**config.mk**
```make
export PLATFORM = ihp-sg13g2
export DESIGN_NAME = alu_seq
export DESIGN_NICKNAME = d
export VERILOG_FILES = /design/src/rtl/alu_seq.sv
export SDC_FILE = /design/constraint.sdc
export NUM_CORES = 1
export LEC_CHECK = 0
export BUFFER_PORTS_ARGS = -buffer_cell sg13g2_buf_4
export CORE_ASPECT_RATIO = 1.4
export CORE_MARGIN = 35
export CORE_UTILIZATION = 65
export DETAILED_ROUTE_END_ITERATION = 10
export GPL_ROUTABILITY_DRIVEN = 1
export MAX_ROUTING_LAYER = Metal4
export PLACE_DENSITY = 0.84
export REMOVE_ABC_BUFFERS = 1
export SLEW_MARGIN = 20
export SYNTH_ARGS = -nofsm -noshare
export SYNTH_HDL_FRONTEND = slang
export SYNTH_SLANG_ARGS = --single-unit
```
**constraint.sdc**
```tcl
create_clock -name clk_i -period 3.4 [get_ports clk_i]
set_clock_uncertainty 0.15 [all_clocks]
set_input_delay 0.17 -clock clk_i [delete_from_list [all_inputs] [get_ports clk_i]]
set_output_delay 0.17 -clock clk_i [all_outputs]
set_load 0.01 [all_outputs]
```
**src/rtl/alu_seq.sv**
```systemverilog
// Handshaked sequential ALU: single-cycle add/sub/and/or/slt plus iterative
// unsigned multiply (shift-add) and divide/remainder (restoring).
module alu_seq #(
    parameter int WIDTH = 32,
    parameter int CNT_W = 6
) (
    input  logic             clk_i,
    input  logic             rst_i,
    input  logic             valid_i,
    output logic             ready_o,
    input  logic [WIDTH-1:0] data1_i,
    input  logic [WIDTH-1:0] data2_i,
    input  logic [2:0]       ALUCtrl_i,
    output logic             valid_o,
    input  logic             ready_i,
    output logic [WIDTH-1:0] data_o,
    output logic             Zero_o,
    output logic             Ovf_o,
    output logic             Div0_o
);

    localparam logic [2:0] OP_AND  = 3'b000;
    localparam logic [2:0] OP_OR   = 3'b001;
    localparam logic [2:0] OP_ADD  = 3'b010;
    localparam logic [2:0] OP_MUL  = 3'b011;
    localparam logic [2:0] OP_DIVU = 3'b100;
    localparam logic [2:0] OP_REMU = 3'b101;
    localparam logic [2:0] OP_SUB  = 3'b110;
    localparam logic [2:0] OP_SLT  = 3'b111;

    localparam logic [CNT_W-1:0] CNT_LOAD = CNT_W'(WIDTH - 1);

    typedef enum logic [1:0] {
        S_IDLE,
        S_MUL,
        S_DIV,
        S_DONE
    } state_t;

    state_t             state_q, state_d;
    logic               live_q;
    logic [2:0]         op_q, op_d;
    logic [WIDTH-1:0]   a_q, a_d;
    logic [WIDTH-1:0]   b_q, b_d;
    logic [WIDTH-1:0]   hi_q, hi_d;
    logic [WIDTH-1:0]   lo_q, lo_d;
    logic [CNT_W-1:0]   cnt_q, cnt_d;
    logic [WIDTH-1:0]   result_q, result_d;
    logic               zero_q, zero_d;
    logic               ovf_q, ovf_d;
    logic               div0_q, div0_d;

    logic               accept;
    logic               fin;

    logic [WIDTH-1:0]   add_res;
    logic [WIDTH-1:0]   sub_res;
    logic               add_ovf;
    logic               sub_ovf;
    logic               slt_res;

    logic [WIDTH:0]     mul_sum;
    logic [WIDTH-1:0]   mul_hi;
    logic [WIDTH-1:0]   mul_lo;

    logic [WIDTH:0]     div_shift;
    logic [WIDTH:0]     div_diff;
    logic               div_ok;
    logic [WIDTH-1:0]   div_hi;
    logic [WIDTH-1:0]   div_lo;

    // live_q keeps ready_o low until the first edge after reset release
    assign ready_o = live_q && (state_q == S_IDLE);
    assign valid_o = (state_q == S_DONE);
    assign accept  = valid_i && ready_o;
    assign data_o  = result_q;
    assign Zero_o  = zero_q;
    assign Ovf_o   = ovf_q;
    assign Div0_o  = div0_q;

    assign add_res = data1_i + data2_i;
    assign sub_res = data1_i - data2_i;
    assign add_ovf = (data1_i[WIDTH-1] == data2_i[WIDTH-1]) && (add_res[WIDTH-1] != data1_i[WIDTH-1]);
    assign sub_ovf = (data1_i[WIDTH-1] != data2_i[WIDTH-1]) && (sub_res[WIDTH-1] != data1_i[WIDTH-1]);
    assign slt_res = $signed(data1_i) < $signed(data2_i);

    // Multiply: {hi,lo} starts as {0,B}; add A into hi when lo[0] set, then shift right
    assign mul_sum = {1'b0, hi_q} + (lo_q[0] ? {1'b0, a_q} : {(WIDTH+1){1'b0}});
    assign mul_hi  = mul_sum[WIDTH:1];
    assign mul_lo  = {mul_sum[0], lo_q[WIDTH-1:1]};

    // Divide: hi is the partial remainder, lo shifts the dividend out and the quotient in
    assign div_shift = {hi_q, lo_q[WIDTH-1]};
    assign div_diff  = div_shift - {1'b0, b_q};
    assign div_ok    = ~div_diff[WIDTH];
    assign div_hi    = div_ok ? div_diff[WIDTH-1:0] : div_shift[WIDTH-1:0];
    assign div_lo    = {lo_q[WIDTH-2:0], div_ok};

    always_comb begin
        state_d  = state_q;
        op_d     = op_q;
        a_d      = a_q;
        b_d      = b_q;
        hi_d     = hi_q;
        lo_d     = lo_q;
        cnt_d    = cnt_q;
        result_d = result_q;
        zero_d   = zero_q;
        ovf_d    = ovf_q;
        div0_d   = div0_q;
        fin      = 1'b0;

        case (state_q)
            S_IDLE: begin
                if (accept) begin
                    op_d   = ALUCtrl_i;
                    a_d    = data1_i;
                    b_d    = data2_i;
                    ovf_d  = 1'b0;
                    div0_d = 1'b0;
                    case (ALUCtrl_i)
                        OP_ADD: begin
                            fin      = 1'b1;
                            result_d = add_res;
                            ovf_d    = add_ovf;
                        end
                        OP_SUB: begin
                            fin      = 1'b1;
                            result_d = sub_res;
                            ovf_d    = sub_ovf;
                        end
                        OP_AND: begin
                            fin      = 1'b1;
                            result_d = data1_i & data2_i;
                        end
                        OP_OR: begin
                            fin      = 1'b1;
                            result_d = data1_i | data2_i;
                        end
                        OP_SLT: begin
                            fin      = 1'b1;
                            result_d = {{(WIDTH-1){1'b0}}, slt_res};
                        end
                        OP_MUL: begin
                            state_d = S_MUL;
                            hi_d    = '0;
                            lo_d    = data2_i;
                            cnt_d   = CNT_LOAD;
                        end
                        default: begin
                            // divu / remu; a zero divisor short-circuits the iteration
                            if (data2_i == '0) begin
                                fin      = 1'b1;
                                div0_d   = 1'b1;
                                result_d = (ALUCtrl_i == OP_DIVU) ? {WIDTH{1'b1}} : data1_i;
                            end else begin
                                state_d = S_DIV;
                                hi_d    = '0;
                                lo_d    = data1_i;
                                cnt_d   = CNT_LOAD;
                            end
                        end
                    endcase
                end
            end

            S_MUL: begin
                hi_d = mul_hi;
                lo_d = mul_lo;
                if (cnt_q == '0) begin
                    fin      = 1'b1;
                    result_d = mul_lo;
                    ovf_d    = |mul_hi;
                end else begin
                    cnt_d = cnt_q - 1'b1;
                end
            end

            S_DIV: begin
                hi_d = div_hi;
                lo_d = div_lo;
                if (cnt_q == '0) begin
                    fin      = 1'b1;
                    result_d = (op_q == OP_DIVU) ? div_lo : div_hi;
                end else begin
                    cnt_d = cnt_q - 1'b1;
                end
            end

            S_DONE: begin
                if (ready_i) begin
                    state_d = S_IDLE;
                end
            end

            default: begin
                state_d = S_IDLE;
            end
        endcase

        if (fin) begin
            state_d = S_DONE;
            zero_d  = (result_d == '0);
        end
    end

    always_ff @(posedge clk_i or negedge rst_i) begin
        if (!rst_i) begin
            state_q  <= S_IDLE;
            live_q   <= 1'b0;
            op_q     <= '0;
            a_q      <= '0;
            b_q      <= '0;
            hi_q     <= '0;
            lo_q     <= '0;
            cnt_q    <= '0;
            result_q <= '0;
            zero_q   <= 1'b0;
            ovf_q    <= 1'b0;
            div0_q   <= 1'b0;
        end else begin
            state_q  <= state_d;
            live_q   <= 1'b1;
            op_q     <= op_d;
            a_q      <= a_d;
            b_q      <= b_d;
            hi_q     <= hi_d;
            lo_q     <= lo_d;
            cnt_q    <= cnt_d;
            result_q <= result_d;
            zero_q   <= zero_d;
            ovf_q    <= ovf_d;
            div0_q   <= div0_d;
        end
    end

endmodule

```
==> flow_summary_export.csv, run 1 <==
group,metric,value,unit
clock_tree,root_buffer,"buf_8",
setup_path,worstPathMaxFanout,5,
floorplan,die_x,271,um
floorplan,die_height,352,um
sta,worst_slew_pin_slew,0.629,ns
global_routing,globalRouteOverflowTotal,0,
sta,finalSetupViolCount,2,
setup_path,critPathLaunchType,"primary input",
synthesis,syn_area,36800,um^2
status,violations,"fanout limit, setup timing",
synthesis,ys_types,37,
floorplan,core,55400,um^2
cells_and_area,final_cell_area,42000,um^2
routing,dr_wl_metal4,22300,um
floorplan,ioPinCount,108,
synthesis,synth_warnings,1,
status,status,"finished with violations",
synthesis,synth.top_cell.area_share,23.3,%
min_path,hp-class,"primary input to flip-flop",
synthesis,syn_area_per_cell,11.7,um^2
synthesis,syn_inst,3150,
cells_and_area,area_growth,14.1,%
setup_path,required,3.52,ns
floorplan,initial_core_util,66.5,%
synthesis,synthTopCellsByCount,"o21ai_1 (435), nand2_1 (346), buf_1 (344)",
routing,ant_nets,0,
setup_path,startpoint,"data1_i[5]",
cells_and_area,fill_cells,2476,
min_path,holdCritStartpoint,"data2_i[3]",
routing,dr_wl_metal3,49000,um
power_and_ir_drop,finalPower,16400,uW
routing,drtPass1Iterations,7,
synthesis,seq_area_frac_synth,23.3,%
sta,grt_setup_unrepaired,"yes",
sta,max_freq,287,MHz
power_and_ir_drop,peakVddDrop,11700,uV
global_routing,grt_util_all_layers,21.6,%
sta,setup_slack,-0.0888,ns
routing,wirelength,118000,um
cells_and_area,nets,3569,
synthesis,ys_top_cells_by_area,"dfrbpq_1 (23%), o21ai_1 (11%), nand2_1 (6.8%), buf_1 (6.8%), nor2_1 (5.9%)",
synthesis,ys_ff_latch,175,
placed_design,hpwl,93900,um
floorplan,rows,73,
routing,post-route-drc-count,0,
sta,drv_fanout,1,
routing,vias_per_cell,7.62,
job,max_cap_viol_count,0,
synthesis,yosys_most_used_dff,"dfrbpq_1",
routing,wl_metal2,46900,um
clock_tree,cts-htree-levels,5,
power_and_ir_drop,powerDensity,389,nW/um^2
placed_design,dpl.cell_count,3330,
power_and_ir_drop,power.leakage,1.13,uW
clock_tree,clk_pin_slew,0.04,ns
clock_tree,cts_made_buffers,49,
global_routing,grt_pass1_vias,23468,
sta,hold_viol,0,
clock_tree,clk_latency,0.40,ns
routing,routedWlPerCell,33.7,um
setup_path,reg2reg_depth,21,
global_routing,grt_max_degree,17,
clock_tree,numClockSinks,175,
placed_design,place.gp.congestion,0.788,
clock_tree,cts_tree,"done",
setup_path,r2r-start,"hi_q[3]",
global_routing,antenna_found_initial,0,
sta,finalCritPeriodShare,103,%
sta,period_needed,3.49,ns
clock_tree,clockBufferDepth,3,
cells_and_area,drive_gt1_share,7.78,%
synthesis,synthMostInstantiatedCell,"o21ai_1",
global_routing,grt_pass1_wl,173000,um
setup_path,crit_path_end_kind,"flip-flop",
cells_and_area,n_antenna_cell,0,
placed_design,placed_cell_area,38700,um^2
routing,drtIter0Drc,3375,
sta,slew_headroom,74.9,%
floorplan,dieArea,95300,um^2
setup_path,path_class,"primary input to flip-flop",
setup_path,worstPathArrival,3.61,ns
min_path,min_path_cells,3,
placed_design,io_buffers,107,
routing,num_vias,26767,
sta,drv_slew,0,
cells_and_area,stdcell_count,3511,
floorplan,taps,0,
synthesis,synth_top_area_cell,"dfrbpq_1",
cells in the final DEF (no fill, tap or decap), drive strengths merged, types with 21 or more instances in the layout:
cell type,instances
nand3,101
xnor2,120
a22oi,105
or2,28
buf,714
or4,31
nand2b,72
mux2,80
a21oi,219
nor2b,65
nor4,53
dlygate4sd3,56
inv,148
and2,48
dfrbpq,175
nand3b,25
xor2,38
nand2,346
or3,21
a221oi,107
a21o,54
nor3,85
nor2,297
nand4,56
o21ai,435
power breakdown:
group | switching, uW | internal (uW)
Clock | 769 | 1410
Combinational | 5670 | 3660
Sequential | 718 | 4120
metal layers:
layer | global-route usage [%] | part of all wire (%) | up-vias
Metal2 | 37.8 | 40 | 11981
Metal1 | - | - | 11766
Metal3 | 22.8 | 41 | 3020
Metal5 | - | 0 | -
Metal4 | 3.85 | 19 | 0
path summary, 6_finish.rpt:
check                            end  slack [ns]
setup / recovery              Zero_o       -0.09
hold / removal                b_q[3]        0.05
setup reg to reg              Zero_o       -0.07
hold reg to reg              op_q[0]        0.15
max in group asynchronous  data_o[6]        1.91
min in group asynchronous   lo_q[27]        0.37
critical path, cell delays in order:
cell	delay, ns
dlygate4sd3_1	0.36
buf_4	0.09
inv_1	0.12
a221oi_1	0.10
or3_1	0.22
a221oi_1	0.19
buf_2	0.15
nand3_1	0.10
buf_2	0.14
a221oi_1	0.27
buf_1	0.19
or2_1	0.14
a221oi_1	0.15
nor3_1	0.15
a21oi_1	0.10
xnor2_1	0.11
a221oi_1	0.31
nand3_1	0.21
or4_1	0.24
o21ai_1	0.08
area by class of cell:
cell class	count	area (um^2)	share of cell area [%]
multi-input cells	2417	24200	57.7
clock inverters	15	81.6	0.194
repair buffers	721	6880	16.4
inverters	133	726	1.73
tie cells	1	7.26	0.0173
clock buffers	49	1500	3.58
flip-flops and latches	175	8580	20.4
cells by family (layout without fill, tap and decap cells):
| group | Yosys count | after routing | share of synthesized area, % |
|---|---|---|---|
| compound gates | 920 | 920 | 25.3 |
| buf+inv | 557 | 918 | 11.3 |
| xor+xnor | 158 | 158 | 6.23 |
| mux | 80 | 80 | 3.94 |
| simple gates | 1259 | 1259 | 29.8 |
| other cells | 1 | 1 | 0.0197 |
| flops | 175 | 175 | 23.3 |
state kept, by name (all words and copies together), names as in the netlist:
| register | flops |
|---|---|
| Zero_o | 1 |
| Div0_o | 1 |
| op_q | 3 |
| data_o | 32 |
| a_q | 32 |
| cnt_q | 6 |
| lo_q | 32 |
| state_q | 2 |
| Ovf_o | 1 |
| live_q | 1 |
| b_q | 32 |
| hi_q | 32 |
through the flow:
stage | hold WS, ns | utilization (%) | TNS, ns | setup WS, ns
floorplan | 0.113 | - | -74.42 | -1.77
global placement | 0.126 | 70.0 | -0.0615 | -0.0615
detailed placement | 0.132 | 70.0 | -0.290 | -0.182
CTS | 0.00111 | 74.7 | 0 | 0.000308
global route | 0.0209 | 75.8 | -0.713 | -0.206
finish | 0.0474 | 75.8 | -0.144 | -0.0888
what timing repair did:
action                                  CTS  global route
gates resized for setup                  11            44
hold buffers                             50             6
endpoints found under the hold margin    55             6
pin swaps                                16            53
endpoints found under the setup margin    2             8
setup buffers                            24            37
No activity file was read; power rests on OpenSTA's default activity.
==> inputs of run 2 (changes only) <==
Settings changed: BUFFER_PORTS_ARGS -buffer_cell sg13g2_buf_4 to unset, DONT_BUFFER_PORTS set to 1, PLACE_DENSITY 0.84 to 0.82.
==> flow_summary_export.csv, run 2 (synthesized netlist as in run 1, its figures left out) <==
group,metric,value,unit
global_routing,grt_util_all_layers,21.6,%
clock_tree,root_buffer,"buf_8",
setup_path,worstPathArrival,3.72,ns
global_routing,use_metal4,3.68,%
cells_and_area,layout_common_cells,"o21ai_1 (435), buf_1 (388), nand2_1 (345)",
min_path,hp-class,"primary input to asynchronous set/reset pin",
floorplan,die_x,271,um
global_routing,metal3_usage,23.4,%
routing,drtPass1Iterations,7,
routing,vias_per_cell,7.81,
floorplan,rows,73,
sta,hold_viol,159,
cells_and_area,stdcell_count,3368,
sta,setup_slack,-0.206,ns
floorplan,die_height,352,um
routing,ant_nets,0,
cells_and_area,fin_util,72.8,%
placed_design,dpl.cell_count,3128,
global_routing,grt_pass1_wl,172000,um
sta,finalCritPeriodShare,106,%
setup_path,critPathLaunchType,"flip-flop",
global_routing,antenna_found_initial,0,
global_routing,grt_max_degree,161,
global_routing,grt_pass1_vias,22689,
floorplan,taps,0,
routing,num_vias,26289,
floorplan,dieArea,95300,um^2
cells_and_area,area_growth,9.43,%
sta,worst_slew_pin_slew,0.540,ns
sta,drv_fanout,1,
cells_and_area,layout_commonest_cell,"o21ai_1",
sta,period_needed,3.61,ns
sta,drv_slew,0,
global_routing,gr-max-usage-layer,"Metal2",
global_routing,globalRouteOverflowTotal,0,
power_and_ir_drop,peakVddDrop,8350,uV
setup_path,crit_path_end_kind,"flip-flop",
sta,fin_setup_tns,-0.206,ns
clock_tree,numClockSinks,175,
floorplan,core,55400,um^2
power_and_ir_drop,powerDensity,399,nW/um^2
routing,wirelength,119000,um
placed_design,place.gp.congestion,0.751,
status,violations,"hold timing, fanout limit, setup timing",
clock_tree,clockBufferDepth,3,
setup_path,reg2reg_depth,22,
sta,max_freq,277,MHz
clock_tree,cts_tree,"done",
power_and_ir_drop,power.leakage,1.17,uW
placed_design,pre_cts_slack,-0.308,ns
setup_path,path_class,"flip-flop to flip-flop",
sta,grt_setup_unrepaired,"yes",
setup_path,r2r-start,"hi_q[1]",
sta,whs,-0.205,ns
cells_and_area,nets,3379,
setup_path,rrSetupSlack,-0.21,ns
routing,post-route-drc-count,0,
placed_design,hpwl,88700,um
clock_tree,cts_made_buffers,49,
clock_tree,clk_pin_slew,0.03,ns
job,max_cap_viol_count,0,
global_routing,use_metal2,37.3,%
floorplan,ioPinCount,108,
floorplan,initial_core_util,66.5,%
setup_path,worstPathMaxFanout,5,
sta,finalSetupViolCount,1,
cells_and_area,drive_gt1_share,5.21,%
setup_path,r2r_end,"Zero_o",
routing,routedWlPerCell,35.4,um
sta,slew_headroom,78.5,%
status,status,"finished with violations",
clock_tree,cts-htree-levels,5,
placed_design,io_buffers,0,
clock_tree,clk_latency,0.40,ns
routing,drtIter0Drc,3346,
setup_path,required,3.52,ns
[run 2: cell count changes in the layout (fill, tap and decap cells not counted), moves of 11 or more]
cell           change
buf_2             -11
antennanp         +47
buf_4            -101
dlygate4sd3_1     +16
buf_1             -94
[run 2: worst max path at each step]
stage | from | end | depth (start not counted)
floorplan | state_q[0] | lo_q[10] | 5
global placement | hi_q[3] | Zero_o | 18
detailed placement | hi_q[3] | Zero_o | 18
CTS | lo_q[0] | Ovf_o | 23
global route | hi_q[1] | Zero_o | 22
finish | hi_q[1] | Zero_o | 22
[run 2: timing repair]
item | 4_1_cts | 5_1_grt
hold endpoints to repair | 111 | 0
hold buffers | 72 | 0
pin swaps | 15 | 68
setup buffers | 17 | 39
setup endpoints to repair | 4 | 6
gates resized for setup | 12 | 57
[run 2: per-stage QoR]
step	total power, uW	area (um^2)	hold slack (ns)
after CTS	15200	39400	0.00152
after detailed placement	12800	36500	0.130
final	16100	40300	-0.205
after global routing	16800	40000	0.0191
after floorplan	9890	33400	0.113
after global placement	12600	36500	0.126
[run 2: cell type report]
cell class / count / area [um^2]
repair buffers: 531 / 4870
clock buffers: 49 / 1500
diodes: 47 / 256
inverters: 133 / 726
tie cells: 1 / 7.26
clock inverters: 15 / 81.6
fillers: 2704 / 15100
multi-input cells: 2417 / 24200
flip-flops and latches: 175 / 8590
[run 2: critical path: stages (launching register included)]
cell and delay (ns):
dfrbpq_1 0.21, buf_1 0.11, inv_2 0.05, buf_1 0.11, a221oi_1 0.19, buf_2 0.14
nor2b_2 0.13, nor2_1 0.09, a221oi_1 0.16, buf_2 0.13, or4_1 0.12, a22oi_1 0.12
nor4_2 0.24, xnor2_1 0.18, buf_2 0.15, buf_1 0.09, or4_1 0.08, nand4_1 0.15
or4_1 0.26, or4_1 0.20, nor4_2 0.17, nand4_1 0.16, o21ai_1 0.11
[run 2: power breakdown]
group / switching (uW) / internal [uW] / total, uW
sequential: 871 / 4130 / 5000
clock: 776 / 1410 / 2190
combinational: 5350 / 3530 / 8880
[run 2: layer usage]
metal | part of all wire [%] | wire, um
Metal2 | 39 | 46700
Metal3 | 42 | 50600
Metal4 | 18 | 21800
Metal5 | 0 | 0
==> inputs of run 3 (changes only) <==
Settings changed: ABC_AREA set to 1.
==> flow_summary_export.csv, run 3 <==
group,metric,value,unit
floorplan,rows,66,
cells_and_area,drive_gt1_share,12.2,%
routing,post-route-drc-count,8,
global_routing,antenna_found_initial,0,
setup_path,path_class,"flip-flop to flip-flop",
synthesis,yosys.area_share.simple,35.0,%
setup_path,worstPathMaxFanout,3,
clock_tree,clk_pin_slew,0.04,ns
routing,num_vias,26679,
synthesis,synth.top_cell.area_share,28.2,%
setup_path,worstPathArrival,5.09,ns
job,max_cap_viol_count,0,
routing,drtPass1Iterations,11,
setup_path,crit_path_end_kind,"flip-flop",
synthesis,ys_types,38,
floorplan,core,45500,um^2
clock_tree,root_buffer,"buf_8",
global_routing,globalRouteOverflowTotal,0,
synthesis,yosys_most_used_dff,"dfrbpq_1",
sta,hold_viol,5,
routing,drtIter0Drc,4984,
cells_and_area,final_cell_area,37900,um^2
clock_tree,clockBufferDepth,3,
status,status,"finished with violations",
sta,whs,-0.0680,ns
floorplan,initial_core_util,66.9,%
placed_design,pre_cts_slack,-0.687,ns
floorplan,die_height,326,um
sta,worst_slew_pin_slew,1.02,ns
global_routing,grt_pass1_wl,157000,um
cells_and_area,layout_commonest_cell,"buf_1",
floorplan,die_x,253,um
synthesis,seq_area_frac_synth,28.2,%
clock_tree,cts-htree-levels,5,
sta,slew_headroom,59.2,%
synthesis,synth_comb_area_leader,"simple AND/OR/NAND/NOR gates",
global_routing,grt_util_all_layers,22.7,%
cells_and_area,fin_util,83.2,%
routing,wirelength,129000,um
synthesis,ys_ff_latch,175,
cells_and_area,layout_common_cells,"buf_1 (754), nand2_1 (454), inv_1 (312)",
setup_path,max_stage_delay,0.21,ns
placed_design,io_buffers,0,
synthesis,syn_area,30400,um^2
setup_path,critPathLaunchType,"flip-flop",
sta,setup_slack,-1.54,ns
synthesis,synth_top_area_cell,"dfrbpq_1",
global_routing,grt_max_degree,145,
routing,vias_per_cell,7.77,
synthesis,syn_inst,2667,
synthesis,synth_warnings,1,
sta,drv_slew,0,
clock_tree,clk_latency,0.44,ns
sta,fin_setup_tns,-54.69,ns
placed_design,hpwl,69800,um
floorplan,taps,0,
synthesis,synthMostInstantiatedCell,"nand2_1",
routing,routedWlPerCell,37.6,um
sta,drv_fanout,1,
sta,max_freq,202,MHz
cells_and_area,n_antenna_cell,0,
cells_and_area,area_growth,24.4,%
synthesis,synthTopCellsByCount,"nand2_1 (587), inv_1 (300), nor2_1 (264)",
clock_tree,numClockSinks,175,
power_and_ir_drop,power.leakage,0.842,uW
status,violations,"DRC, hold timing, fanout limit, setup timing",
setup_path,crit_top_cell,"nand2_2",
sta,grt_setup_unrepaired,"yes",
sta,finalSetupViolCount,67,
synthesis,ys_top_cells_by_area,"dfrbpq_1 (28%), nand2_1 (14%), a21oi_1 (7.6%), o21ai_1 (7.0%), nor2_1 (6.3%)",
setup_path,required,3.55,ns
floorplan,dieArea,82400,um^2
setup_path,slowest_stage,"dfrbpq_2",
synthesis,synthMuxAreaShare,0.119,%
synthesis,synth_xor_area_share,2.67,%
sta,finalCritPeriodShare,145,%
sta,period_needed,4.94,ns
min_path,hp-class,"primary input to asynchronous set/reset pin",
cells_and_area,nets,3492,
placed_design,placed_cell_area,31500,um^2
power_and_ir_drop,powerDensity,515,nW/um^2
routing,ant_nets,0,
clock_tree,cts_made_buffers,49,
floorplan,ioPinCount,108,
power_and_ir_drop,peakVddDrop,17300,uV
synthesis,synth_compound_area_share,19.5,%
global_routing,grt_pass1_vias,21284,
synthesis,syn_area_per_cell,11.4,um^2
clock_tree,cts_tree,"done",
placed_design,place.gp.congestion,0.649,
## run 3: cell count changes after synthesis, moves of 75 or more
cell,previous run,this run
o21ai_1,435,236
a221oi_1,107,30
nand3_1,101,191
buf_1,344,112
xnor2_1,120,45
inv_1,132,300
nand2_1,346,587
mux2_1,80,2
## run 3: final timing paths
path | from | to | slack (ns) | cells after the start
max in group asynchronous | rst_i | op_q[2] | 2.11 | 4
worst max-delay path | b_q[3] | Zero_o | -1.54 | 53
worst min register to register | a_q[26] | a_q[26] | 0.14 | 2
worst min-delay path | rst_i | hi_q[31] | -0.07 | 0
min in group clk_i | ALUCtrl_i[0] | data_o[7] | 0.03 | 5
worst max register to register | b_q[3] | Zero_o | -1.54 | 53
## run 3: timing repair
action | in CTS | in global routing
setup endpoints to repair | 31 | 67
setup buffers | 249 | 152
resized for setup | 57 | 199
endpoints found under the hold margin | 128 | 1
pin swaps | 27 | 71
hold buffers | 69 | 2
## run 3: worst max-delay path, delay by kind of cell, from the launching register on
family | cells | cell delay, ns
AND/OR/NAND/NOR | 48 | 3.84
flip-flops | 1 | 0.21
buffers and inverters | 5 | 0.53
## run 3: metal layers
metal   global-route usage, %  wire length, um  up-vias
Metal5                      -                0        -
Metal4                   8.53            36400        0
Metal3                   20.7            47600     4771
Metal2                   39.5            45100    11615
Metal1                      -                -    10293
## run 3: report_power, final
| part | total (uW) | internal, uW | switching, uW |
|---|---|---|---|
| clock | 2260 | 1420 | 838 |
| sequential | 4970 | 4210 | 766 |
| combinational | 12300 | 4810 | 7460 |
## run 3: stage by stage
stage               total power (uW)  hold WS (ns)  instances
finish                         19500       -0.0680       3434
CTS                            15600       0.00309       3343
detailed placement             12100         0.109       2966
global placement               11800         0.105       2966
floorplan                       9300        0.0965       2482
global route                   20000       -0.0356       3434
## run 3: cell families after synthesis
kind of cell | count (synthesis)
other | 1
AND/OR/NAND/NOR | 1315
buffers and inverters | 509
multiplexers | 2
AO/OA/AOI/OAI | 609
flip-flops | 175
XOR/XNOR | 56
## run 3: cell type report
cell class	count	area, um^2
timing repair buffer	888	7680
clock buffer	49	1500
clock inverter	15	81.6
tie	1	7.26
inverter	324	1850
fill	1499	7650
sequential	175	8590
multi-input combinational	1982	18100
